$ cat config.mk
export PLATFORM = asap7
export DESIGN_NAME = sort_frame_loader
export DESIGN_NICKNAME = d
export VERILOG_FILES = /design/src/rtl/sort_frame_loader_pkg.sv /design/src/rtl/sort_frame_loader.sv
export SDC_FILE = /design/constraint.sdc
export NUM_CORES = 1
export LEC_CHECK = 0
export CORE_MARGIN = 0.75
export CORE_UTILIZATION = 55
export CORNER = TC
export CTS_BUF_LIST = BUFx4_ASAP7_75t_R BUFx8_ASAP7_75t_R
export DETAILED_ROUTE_END_ITERATION = 12
export DONT_BUFFER_PORTS = 1
export HOLD_SLACK_MARGIN = 2.0
export PLACE_DENSITY = 0.7
export SYNTH_ARGS = -nofsm -noshare
export SYNTH_HDL_FRONTEND = slang
export SYNTH_SLANG_ARGS = --single-unit
$ cat constraint.sdc
# times in ps, capacitances in fF
create_clock -name clk -period 350 [get_ports clk]
set_input_delay 70 -clock clk [delete_from_list [all_inputs] [get_ports clk]]
set_output_delay 70 -clock clk [all_outputs]
set_load 5 [all_outputs]
$ cat src/rtl/sort_frame_loader_pkg.sv
// Shared widths, pad value and FSM encoding for the sorter frame loader.
package sort_frame_loader_pkg;
    localparam int W  = 32;
    localparam int N  = 8;
    localparam int IW = $clog2(N);
    localparam logic [W-1:0] PAD_VALUE = 32'hFFFF_FFFF;

    typedef enum logic [1:0] {
        FILL = 2'd0,
        CLR  = 2'd1,
        ARM  = 2'd2,
        WAIT = 2'd3
    } state_e;
endpackage

$ cat src/rtl/sort_frame_loader.sv
// Streams words into an 8-slot frame, pads short frames, then re-arms,
// starts and waits on the downstream 8-entry sorter.
module sort_frame_loader
    import sort_frame_loader_pkg::*;
(
    input  logic         clk,
    input  logic         rst_n,
    input  logic [W-1:0] s_data,
    input  logic         s_valid,
    input  logic         s_last,
    output logic         s_ready,
    output logic [W-1:0] d0,
    output logic [W-1:0] d1,
    output logic [W-1:0] d2,
    output logic [W-1:0] d3,
    output logic [W-1:0] d4,
    output logic [W-1:0] d5,
    output logic [W-1:0] d6,
    output logic [W-1:0] d7,
    output logic         sort_rst,
    output logic         sort_start,
    input  logic         sort_done,
    output logic [3:0]   frame_len,
    output logic         busy
);
    state_e                state_q, state_d;
    logic [IW-1:0]         idx_q;
    logic [N-1:0][W-1:0]   slot_q;
    logic [3:0]            frame_len_q;
    logic                  sort_rst_q, sort_start_q;
    logic                  xfer, frame_end;

    assign s_ready   = (state_q == FILL);
    assign busy      = (state_q != FILL);
    assign xfer      = s_valid && s_ready;
    assign frame_end = xfer && ((idx_q == IW'(N - 1)) || s_last);

    always_comb begin
        state_d = state_q;
        case (state_q)
            FILL:    if (frame_end) state_d = CLR;
            CLR:     state_d = ARM;
            ARM:     state_d = WAIT;
            WAIT:    if (sort_done) state_d = FILL;
            default: state_d = FILL;
        endcase
    end

    // Pulses are registered off the next state so each lines up with its state cycle.
    always_ff @(posedge clk or negedge rst_n) begin
        if (!rst_n) begin
            state_q      <= FILL;
            sort_rst_q   <= 1'b0;
            sort_start_q <= 1'b0;
        end else begin
            state_q      <= state_d;
            sort_rst_q   <= (state_d == CLR);
            sort_start_q <= (state_d == ARM);
        end
    end

    always_ff @(posedge clk or negedge rst_n) begin
        if (!rst_n) begin
            idx_q       <= '0;
            slot_q      <= '0;
            frame_len_q <= '0;
        end else if (xfer) begin
            slot_q[idx_q] <= s_data;
            idx_q         <= idx_q + 1'b1;
            if (frame_end) begin
                frame_len_q <= {1'b0, idx_q} + 4'd1;
                // Unused slots get the unsigned max so they sort to the top.
                for (int i = 0; i < N; i++)
                    if (IW'(i) > idx_q) slot_q[i] <= PAD_VALUE;
            end
        end else if (state_q == WAIT && sort_done) begin
            idx_q <= '0;
        end
    end

    assign sort_rst   = sort_rst_q;
    assign sort_start = sort_start_q;
    assign frame_len  = frame_len_q;
    assign d0 = slot_q[0];
    assign d1 = slot_q[1];
    assign d2 = slot_q[2];
    assign d3 = slot_q[3];
    assign d4 = slot_q[4];
    assign d5 = slot_q[5];
    assign d6 = slot_q[6];
    assign d7 = slot_q[7];
endmodule

### Word level (Yosys, flattened, before mapping)

Cells that the tools add are included.

* register bits: 267
* bits in latches: 0
* bits in writable memories: 0
* ROM bits: 0
* input port bits: 37
* output and inout port bits: 264
* memories: 0

* $add $sub $neg: 2
* $mul: 0
* divide/modulo/power cells: 0
* $lt $le $gt $ge: 9
* equality and inequality tests: 6
* shift operators: 0
* mux-type cells: 16
* bitwise operators: 0
* reductions and logical operators: 9

Operators by type and width (number)
* 256-bit bitwise mux: 1
* 32-bit two-way mux: 8
* 224-bit two-way mux: 1
* 32-bit demux with 3-bit select: 1
* 3-bit greater-than comparator, first input constant: 4
* 2-bit case mux with 4 select lines: 1
* 2-bit == test, second input constant: 3
* 2-bit by 3-bit greater-than comparator with 1-bit output, first input constant: 2
* 3-bit two-way mux: 2
* 3-bit by 1-bit adder with 4-bit output, second input constant: 1
* 2-bit by 1-bit == test with 1-bit output, second input constant: 2
* 1-bit logical AND: 4
* 3-bit by 4-bit < comparator with 1-bit output, second input constant: 1
* 2-bit two-way mux: 2
* 2-bit nonzero test: 2
* 3-bit by 1-bit adder with 3-bit output, second input constant: 1
* 3-bit == test, second input constant: 1
* 3-bit by 1-bit >= comparator with 1-bit output, second input constant: 1
* 1-bit by 3-bit greater-than comparator with 1-bit output, first input constant: 1
* 2-bit logical NOT: 1
* 2-bit AND reduction: 1
* 1-bit logical OR: 1

### Logic depth before layout (Yosys ltp)

Gate-level depths: netlist (run 1).

* depth after elaboration: 7
* mapped depth: 8
* depth with buffers taken out: 4

### Worst setup path before layout (run 1)

OpenSTA, ideal clock, no wires.

* kind: register to register
* start point: register idx_q[2]
* end point: register slot_q (netlist bit d6[10])
* arrival time: 255.8 ps
* data required time: 323.1 ps
* path slack: 67.3 ps
* stages on the path, launching flop included: 7
* buffers on the path: 2
* cell sequence: DFFASRHQNx1 -> INVx1 -> AND5x1 -> BUFx3 -> BUFx2 -> AOI21x1 -> OAI21x1

* word-level cells in the longest chain between the ends: 7
* elaborated cells on any way between the ends: 12
* classes of those cells: 3 x order compare; 1 x eq/ne; 5 x mux; 3 x reduce/logical

Ends and longest elaborated chain
* start, declared: line sort_frame_loader.sv:27 `logic [IW-1:0] idx_q;`
* start signal, assigned: line sort_frame_loader.sv:69 `idx_q <= idx_q + 1'b1;`
* 3-bit by 4-bit < comparator with 1-bit output (implied by the code) / 3-bit by 1-bit >= comparator with 1-bit output (equally long branches): line sort_frame_loader.sv:68 `slot_q[idx_q] <= s_data;`
* 1-bit logical AND (implied by the code): line sort_frame_loader.sv:68
* 32-bit two-way mux (implied by the code): line sort_frame_loader.sv:68
* 32-bit demux with 3-bit select: line sort_frame_loader.sv:68
* 256-bit bitwise mux: line sort_frame_loader.sv:68
* 32-bit two-way mux: line sort_frame_loader.sv:74 `if (IW'(i) > idx_q) slot_q[i] <= PAD_VALUE;`
* 224-bit two-way mux (*): line sort_frame_loader.sv:70 `if (frame_end) begin`
* end signal, assigned by index: line sort_frame_loader.sv:68
* end, declared: line sort_frame_loader.sv:28 `logic [N-1:0][W-1:0] slot_q;`

Mark *: on every way between the ends. The rest lies on a longest branch, timed or not.
A chain may end at the register's enable or synchronous reset.

### Worst setup path in the final report (run 1)

* start point: register state_q[1]
* end point: output port s_ready

* word-level cells in the longest chain between the ends: 1

Ends and longest elaborated chain
* start, declared: line sort_frame_loader.sv:26 `state_e state_q, state_d;`
* start signal, assigned: line sort_frame_loader.sv:56 `state_q <= state_d;`
* 2-bit logical NOT: line sort_frame_loader.sv:33 `assign s_ready = (state_q == FILL);`
* end, declared: line sort_frame_loader.sv:11 `output logic s_ready,`

No other way between the ends.

==> results by group, run 1 <==
Synth
  • Mapped Area: 184 µm²
  • Syn avg cell area: roughly 0.14 µm²
  • Most frequent cell after synthesis: INVx1
  • YS warnings: 1
  • Ys async rst share: 1.00
  • Synth Instances: 1280
  • Post-synth top area share: 0.550
  • Dominant synthesized flop cell: DFFASRHQNx1
  • Flops & latches, synth: 267
  • Synth area leader: DFFASRHQNx1
  • Sequential element share of the synthesized area: 0.550
  • Area contributors post-synth: DFFASRHQNx1 (55%), AO21x1 (7.9%), INVx1 (6.4%)
  • Top cells by count, synth: INVx1 (269), DFFASRHQNx1 (267), AO21x1 (166)
  • Yosys cell types: 35

Global routing
  • First-pass GRT wire length: 6520 µm
  • Overflow after GRT: 0
  • Gr usage total: 0.134
  • Number of global-route vias before repair: 10900
  • Largest net degree at the start of global routing: 268

Cells and area
  • Final Util: 0.625
  • Final net count: ~1600
  • Final cell count without fillers: 1724
  • Area growth syn-to-layout: 12.1%
  • # diodes: 0
  • Fillers: 1721
  • Share of layout cells above drive strength 1: 0.201

Power
  • Clock power frac: 0.189
  • Seq pwr share: 0.409
  • Gate power share: 0.402
  • Int Pwr: 2.23 mW
  • Power per cell area: 18200 mW/mm²
  • Lkg Pwr: 155 nW
  • Sw Share: 0.405
  • Sw Pwr: 1.52 mW
  • VDD IR-drop max: 4710 µV

Placement
  • Global placement routability congestion: 0.582
  • Post-DP HPWL: just under 3000 µm
  • Port bufs: 0
  • Placed cells: ~1600

STA
  • Hold slack: ~7 ps
  • Setup TNS: 0 ps
  • Crit path time final: ~340 ps
  • Post-route clock period utilization: 0.960
  • Max Freq: 2980 MHz
  • Final Setup Violations: 0
  • RSZ-0062 raised after global routing: no
  • Worst slew pin tran: 225 ps
  • Clk_skew: 7.75 ps
  • Fin. max-slew vios: 0
  • Hold Vio Cnt, Final: 0
  • Slew Limit Headroom: 0.296

Drt
  • Wire length per cell: 2.59 µm
  • DRC violations left: 0
  • DR vias/cell: 7.38
  • Drt pass-1 iters: 4
  • WL M2: 1430 µm
  • M3 Wirelength: 2050 µm
  • DRT iter0 DRCs: 446
  • Routed WL: 4470 µm
  • Via count: roughly 13000
  • Antenna viol nets, final: 0
  • M4 wire len: about 760 µm

Clock tree
  • H-tree depth: 1
  • Clk slew on worst S/H paths: about 16 ps
  • Clock sinks: 267
  • Root Buffer: BUFx4
  • Total CTS buffers: 30
  • Clock Path Buffers: 3
  • CTS tree: done
  • Skew-Pair Late Insertion Delay: 102 ps

Worst setup path
  • Crit-path max FO: 16
  • WP data required: 280 ps
  • Reg2reg start: idx_q[2]$_DFFE_PN0P_
  • Startpoint types: flop
  • Crit end category: output pin
  • Setup CP Type: flop to output pin
  • R2R depth: 5
  • Worst R2R End: d4[17]$_DFFE_PN0P_
  • Worst EP arrival: 266 ps
  • Reg-to-reg slack, setup: 21 ps

Floorplanning
  • Core ar.: 330 µm²
  • Die Ht: 19.8 µm
  • Num ports: 301
  • # rows: 67
  • Die Width: 19.8 µm
  • Initial Util: 0.557
  • Die area: 392 µm²

Run status
  • Status: completed

Hold path
  • Hold Crit Depth: 3
  • Worst Hold Launch: s_data[26]
  • Hold WC Path Type: input pin to flop
  • Hold endpoint: d6[26]$_DFFE_PN0P_

Job
  • Maximum capacitance violations: 0
what timing repair did:
item                                   4_1_cts  5_1_grt
hold buffers                                59       17
setup buffers                                0        0
resized for setup                            2        0
endpoints found under the hold margin      525      263
setup endpoints to repair                    1        0
through the flow:
stage	instance area [µm²]	total power, mW	setup slack (ps)
6_report	206	3.75	14.1
3_3_place_gp	192	2.99	44.5
3_5_place_dp	192	3.00	34.7
2_1_floorplan	196	2.89	67.3
4_1_cts	204	3.74	11.0
5_1_grt	206	3.86	1.98
logic make-up after synthesis:
family                 Yosys count  synth area share
other                            1          0.000238
flip-flops                     267             0.550
buffers and inverters          389             0.121
AO/OA/AOI/OAI                  305             0.169
AND/OR/NAND/NOR                316             0.157
XOR/XNOR                         2           0.00174
state kept, by name, indices dropped and copies added, names as in the netlist:
| register | flops |
|---|---|
| sort_start | 1 |
| d5 | 32 |
| d1 | 32 |
| d3 | 32 |
| sort_rst | 1 |
| idx_q | 3 |
| d7 | 32 |
| d4 | 32 |
| frame_len | 4 |
| state_q | 2 |
| d6 | 32 |
| d0 | 32 |
| d2 | 32 |
how the worst max path moves through the flow:
stage / from / end / slack [ps] / depth (start not counted)
3_5_place_dp: idx_q[2]$_DFFE_PN0P_ / d4[16]$_DFFE_PN0P_ / 35 / 5
6_report: state_q[1]$_DFF_PN0_ / s_ready / 14 / 3
5_1_grt: state_q[1]$_DFF_PN0_ / s_ready / 2 / 3
4_1_cts: state_q[1]$_DFF_PN0_ / s_ready / 11 / 3
3_3_place_gp: idx_q[2]$_DFFE_PN0P_ / d4[18]$_DFFE_PN0P_ / 45 / 5
2_1_floorplan: idx_q[2]$_DFFE_PN0P_ / d6[10]$_DFFE_PN0P_ / 67 / 6
routing by layer:
layer  part of all wire  global-route usage
M4                 0.17              0.0595
M7                    0                   0
M3                 0.46               0.256
M6              0.00067                   0
M2                 0.32               0.316
M5                0.049              0.0323
critical path: stages, from the launching register on:
cell	delay [ps]
DFFASRHQNx1	66
BUFx3	40
NAND2x2	33
INVx2	23
layout make-up:
class                      count  area, µm²  share of cell area
sequential                   267        101               0.491
multi-input combinational    623       60.5               0.293
inverter                     272       12.0              0.0580
tie                          267       11.7              0.0566
timing repair buffer         109       9.48              0.0459
clock buffer                  50       7.51              0.0364
tap                          134       3.91              0.0189
clock inverter                 2      0.117            0.000565
power groups by stage:
stage / registers (mW) / logic (mW) / clock network (mW)
finish: 1.54 / 1.51 / 0.709
global route: 1.55 / 1.57 / 0.741
CTS: 1.53 / 1.49 / 0.711
detailed placement: 1.55 / 1.45 / 0
global placement: 1.55 / 1.44 / 0
floorplan: 1.54 / 1.36 / 0
placed cells by master, fill, tap and decap left out, drive strengths merged:
master	instances
AO21	166
AOI22	1
XNOR2	1
AND2	67
OAI21	34
AO32	1
AOI21	32
AO22	1
AND3	39
AND5	2
OA21	36
TIEHI	267
NOR2	98
XOR2	1
OR2	3
NAND2	4
OR3	96
AND4	5
AO221	32
BUF	159
DFFASRHQN	267
INV	274
OA211	2
OR5	2
Power figures use the tool's default switching activity.
==> run 2, diff against run 1 <==
--- a/config.mk
+++ b/config.mk
@@ -5,6 +5,7 @@
 export SDC_FILE = /design/constraint.sdc
 export NUM_CORES = 1
 export LEC_CHECK = 0
+export ABC_AREA = 1
 export CORE_MARGIN = 0.75
 export CORE_UTILIZATION = 55
 export CORNER = TC
==> run 2 against run 1 <==
  * The flow now finishes with violations (slew limit, setup timing)
  * Non-clock buffer count shrank 18
  * Maximum frequency shrank 12%
  * Core utilization is 1.4 points lower
  * Power rose by 21%
  * Sequential power up 6%
  * Count of clock-buffer cells in the layout up 2
  * Area after synthesis rose by 28%
  * Largest power group is now combinational cells
==> results by group, run 2 <==
Synth
  • Synth area leader: DFFASRHQNx1
  • Dominant synthesized flop cell: DFFASRHQNx1
  • Synth Instances: between 1500 and 2000
  • Most frequent cell after synthesis: INVx1
  • Area contributors post-synth: DFFASRHQNx1 (43%), NOR2x1 (9.7%), NAND3x1 (8.9%)
  • Post-synth top area share: 0.431
  • Top cells by count, synth: INVx1 (307), DFFASRHQNx1 (267), NOR2x1 (261)
  • Flops & latches, synth: between 200 and 300
  • YS warnings: 1
  • Mapped Area: 235 µm²
  • Sequential element share of the synthesized area: 0.431
  • Yosys cell types: 22
  • Ys async rst share: 1.00
  • Syn avg cell area: about 0.14 µm²

Power
  • Power per cell area: approximately 18000 mW/mm²
  • VDD IR-drop max: 7210 µV
  • Clock power frac: 0.171
  • Sw Share: 0.478
  • Gate power share: 0.469
  • Lkg Pwr: between 150 and 200 nW
  • Sw Pwr: 2.17 mW
  • Seq pwr share: 0.360
  • Int Pwr: 2.37 mW

Run status
  • Status: complete, but fails checks
  • Failing checks: slew limit, setup timing

Drt
  • DRC violations left: 0
  • WL M2: 1930 µm
  • M4 wire len: slightly above 800 µm
  • Antenna viol nets, final: 0
  • Via count: 15500
  • Drt pass-1 iters: 4
  • Routed WL: 5750 µm
  • DRT iter0 DRCs: roughly 380
  • DR vias/cell: 7.42
  • M3 Wirelength: 2760 µm
  • Wire length per cell: about 2.8 µm

Cells and area
  • Fillers: between 2000 and 2500
  • Final net count: 1954
  • Multi-input logic area: 108 µm²
  • Final cell count without fillers: 2090
  • Share of layout cells above drive strength 1: 0.0857
  • Area growth syn-to-layout: 10.1%
  • Commonest cells after routing, fill and taps aside: INVx1 (303), DFFASRHQNx1 (267), TIEHIx1 (267)
  • Register area: 101 µm²
  • # diodes: 0
  • Commonest non-fill, non-tap cell in the layout: INVx1

Placement
  • Placed cells: 1990
  • Port bufs: 0
  • Setup WS pre-CTS: between 30 and 40 ps
  • Post-DP HPWL: 3750 µm
  • Global placement routability congestion: 0.554

Worst setup path
  • Crit path depth: 5
  • Worst path cell trace: AND3x2, BUFx24, BUFx24, NAND3x1, NAND3x1
  • Worst EP arrival: about 470 ps
  • WP data required: 440 ps
  • Worst path slowest cell: DFFASRHQNx1
  • Setup CP Type: flop to flop
  • Crit-path max FO: 80
  • Crit-path leading delay family: simple AND/OR/NAND/NOR gates
  • Crit end category: flop
  • R2R depth: 5
  • Startpoint types: flop
  • WP buf/inv: 2
  • Largest stage delay, worst path: about 76 ps

Floorplanning
  • Num ports: 301
  • # rows: between 70 and 80
  • Core ar.: 423 µm²
  • Initial Util: 0.555
  • Die Width: 22.2 µm
  • Die Ht: around 22 µm
  • Die area: 492 µm²

STA
  • Post-route clock period utilization: 1.10
  • RSZ-0062 raised after global routing: no
  • Final Setup Violations: 43
  • Worst slew pin tran: roughly 330 ps
  • Slew Limit Headroom: -0.0462
  • Fin. max-slew vios: 12
  • Clk_skew: 6.09 ps
  • Crit path time final: 383 ps
  • Hold Vio Cnt, Final: 0
  • Max Freq: 2610 MHz
  • Final WS setup: -33.4 ps

Global routing
  • Number of global-route vias before repair: roughly 14000
  • Largest net degree at the start of global routing: roughly 270
  • Gr usage total: 0.141
  • Overflow after GRT: 0
  • First-pass GRT wire length: 8420 µm

Clock tree
  • Root Buffer: BUFx4
  • CTS tree: done
  • Clock sinks: 267
  • Skew-Pair Late Insertion Delay: roughly 97 ps
  • Clock Path Buffers: 3
  • Clk slew on worst S/H paths: 15 ps
  • Total CTS buffers: 35
  • H-tree depth: 2

Job
  • Maximum capacitance violations: 0

Hold path
  • Hold WC Path Type: input pin to async pin
run 2: cell count changes after synthesis, sizes merged, moves of 38 or more:
cell   delta
NOR2    +165
AO21    -164
NAND2   +139
OAI21   +134
NAND3   +131
NOR3     +99
AOI21    +97
OR3      -94
AND2     -61
AND3     -38
run 2: power groups by stage:
stage / combinational, mW / clock [mW] / sequential, mW
finish: 2.13 / 0.774 / 1.63
floorplan: 1.91 / 0 / 1.62
global placement: 2.05 / 0 / 1.65
global route: 2.22 / 0.813 / 1.65
CTS: 2.11 / 0.777 / 1.63
detailed placement: 2.07 / 0 / 1.65
run 2: metal layers:
layer / track usage / part of all wire / up-vias
M7: 0 / 0.00052 / -
M6: 0 / 0 / 2
M5: 0.0368 / 0.042 / 2
M4: 0.0583 / 0.14 / 214
M3: 0.278 / 0.48 / 1125
M2: 0.322 / 0.34 / 8838
M1: - / - / 5331
run 2: worst register-to-register path, stage delays in order, from the launching register on:
cell and delay [ps]:
DFFASRHQNx1 76, AND3x2 37, BUFx24 32, BUFx24 44, NAND3x1 170, NAND3x1 16
run 2: worst paths after layout:
path / startpoint / end / slack, ps
min in group clk: sort_done / state_q[1]$_DFF_PN0_ / 14
hold / removal: rst_n / d2[12]$_DFFE_PN0P_ / 13
setup / recovery: state_q[0]$_DFF_PN0_ / d4[15]$_DFFE_PN0P_ / -33
setup reg to reg: state_q[0]$_DFF_PN0_ / d4[15]$_DFFE_PN0P_ / -33
hold reg to reg: d0[13]$_DFFE_PN0P_ / d0[13]$_DFFE_PN0P_ / 56
max in group asynchronous: rst_n / d7[22]$_DFFE_PN0P_ / 193
run 2: cell families after synthesis:
logic type | count (synthesis) | synth area share
buffers and inverters | 463 | 0.108
AO/OA/AOI/OAI | 299 | 0.148
other | 1 | 0.000186
AND/OR/NAND/NOR | 646 | 0.312
XOR/XNOR | 1 | 0.000682
flip-flops | 267 | 0.431
run 2: area by class of cell:
cell class                 count  share of cell area
multi-input combinational    946               0.419
sequential                   267               0.391
inverter                     309              0.0526
tie                          267              0.0451
timing repair buffer          91              0.0424
clock buffer                  52              0.0312
tap                          152              0.0171
clock inverter                 6             0.00152
run 2: repair_timing:
item,in CTS,in global routing
setup endpoints to repair,0,40
resized for setup,0,1
hold buffers,35,3
setup buffers,0,1
endpoints found under the hold margin,526,35
run 2: stage by stage:
stage / setup TNS, ps / instance area, µm² / hold slack, ps / power [mW] / util
4_1_cts: 0 / 257 / -50.6 / 4.52 / 0.607
2_1_floorplan: 0 / 247 / 48.8 / 3.53 / -
6_report: -928 / 259 / 12.5 / 4.53 / 0.611
3_5_place_dp: 0 / 246 / 55.2 / 3.72 / 0.581
3_3_place_gp: 0 / 246 / 53.7 / 3.70 / 0.581
5_1_grt: 0 / 259 / 5.10 / 4.68 / 0.611
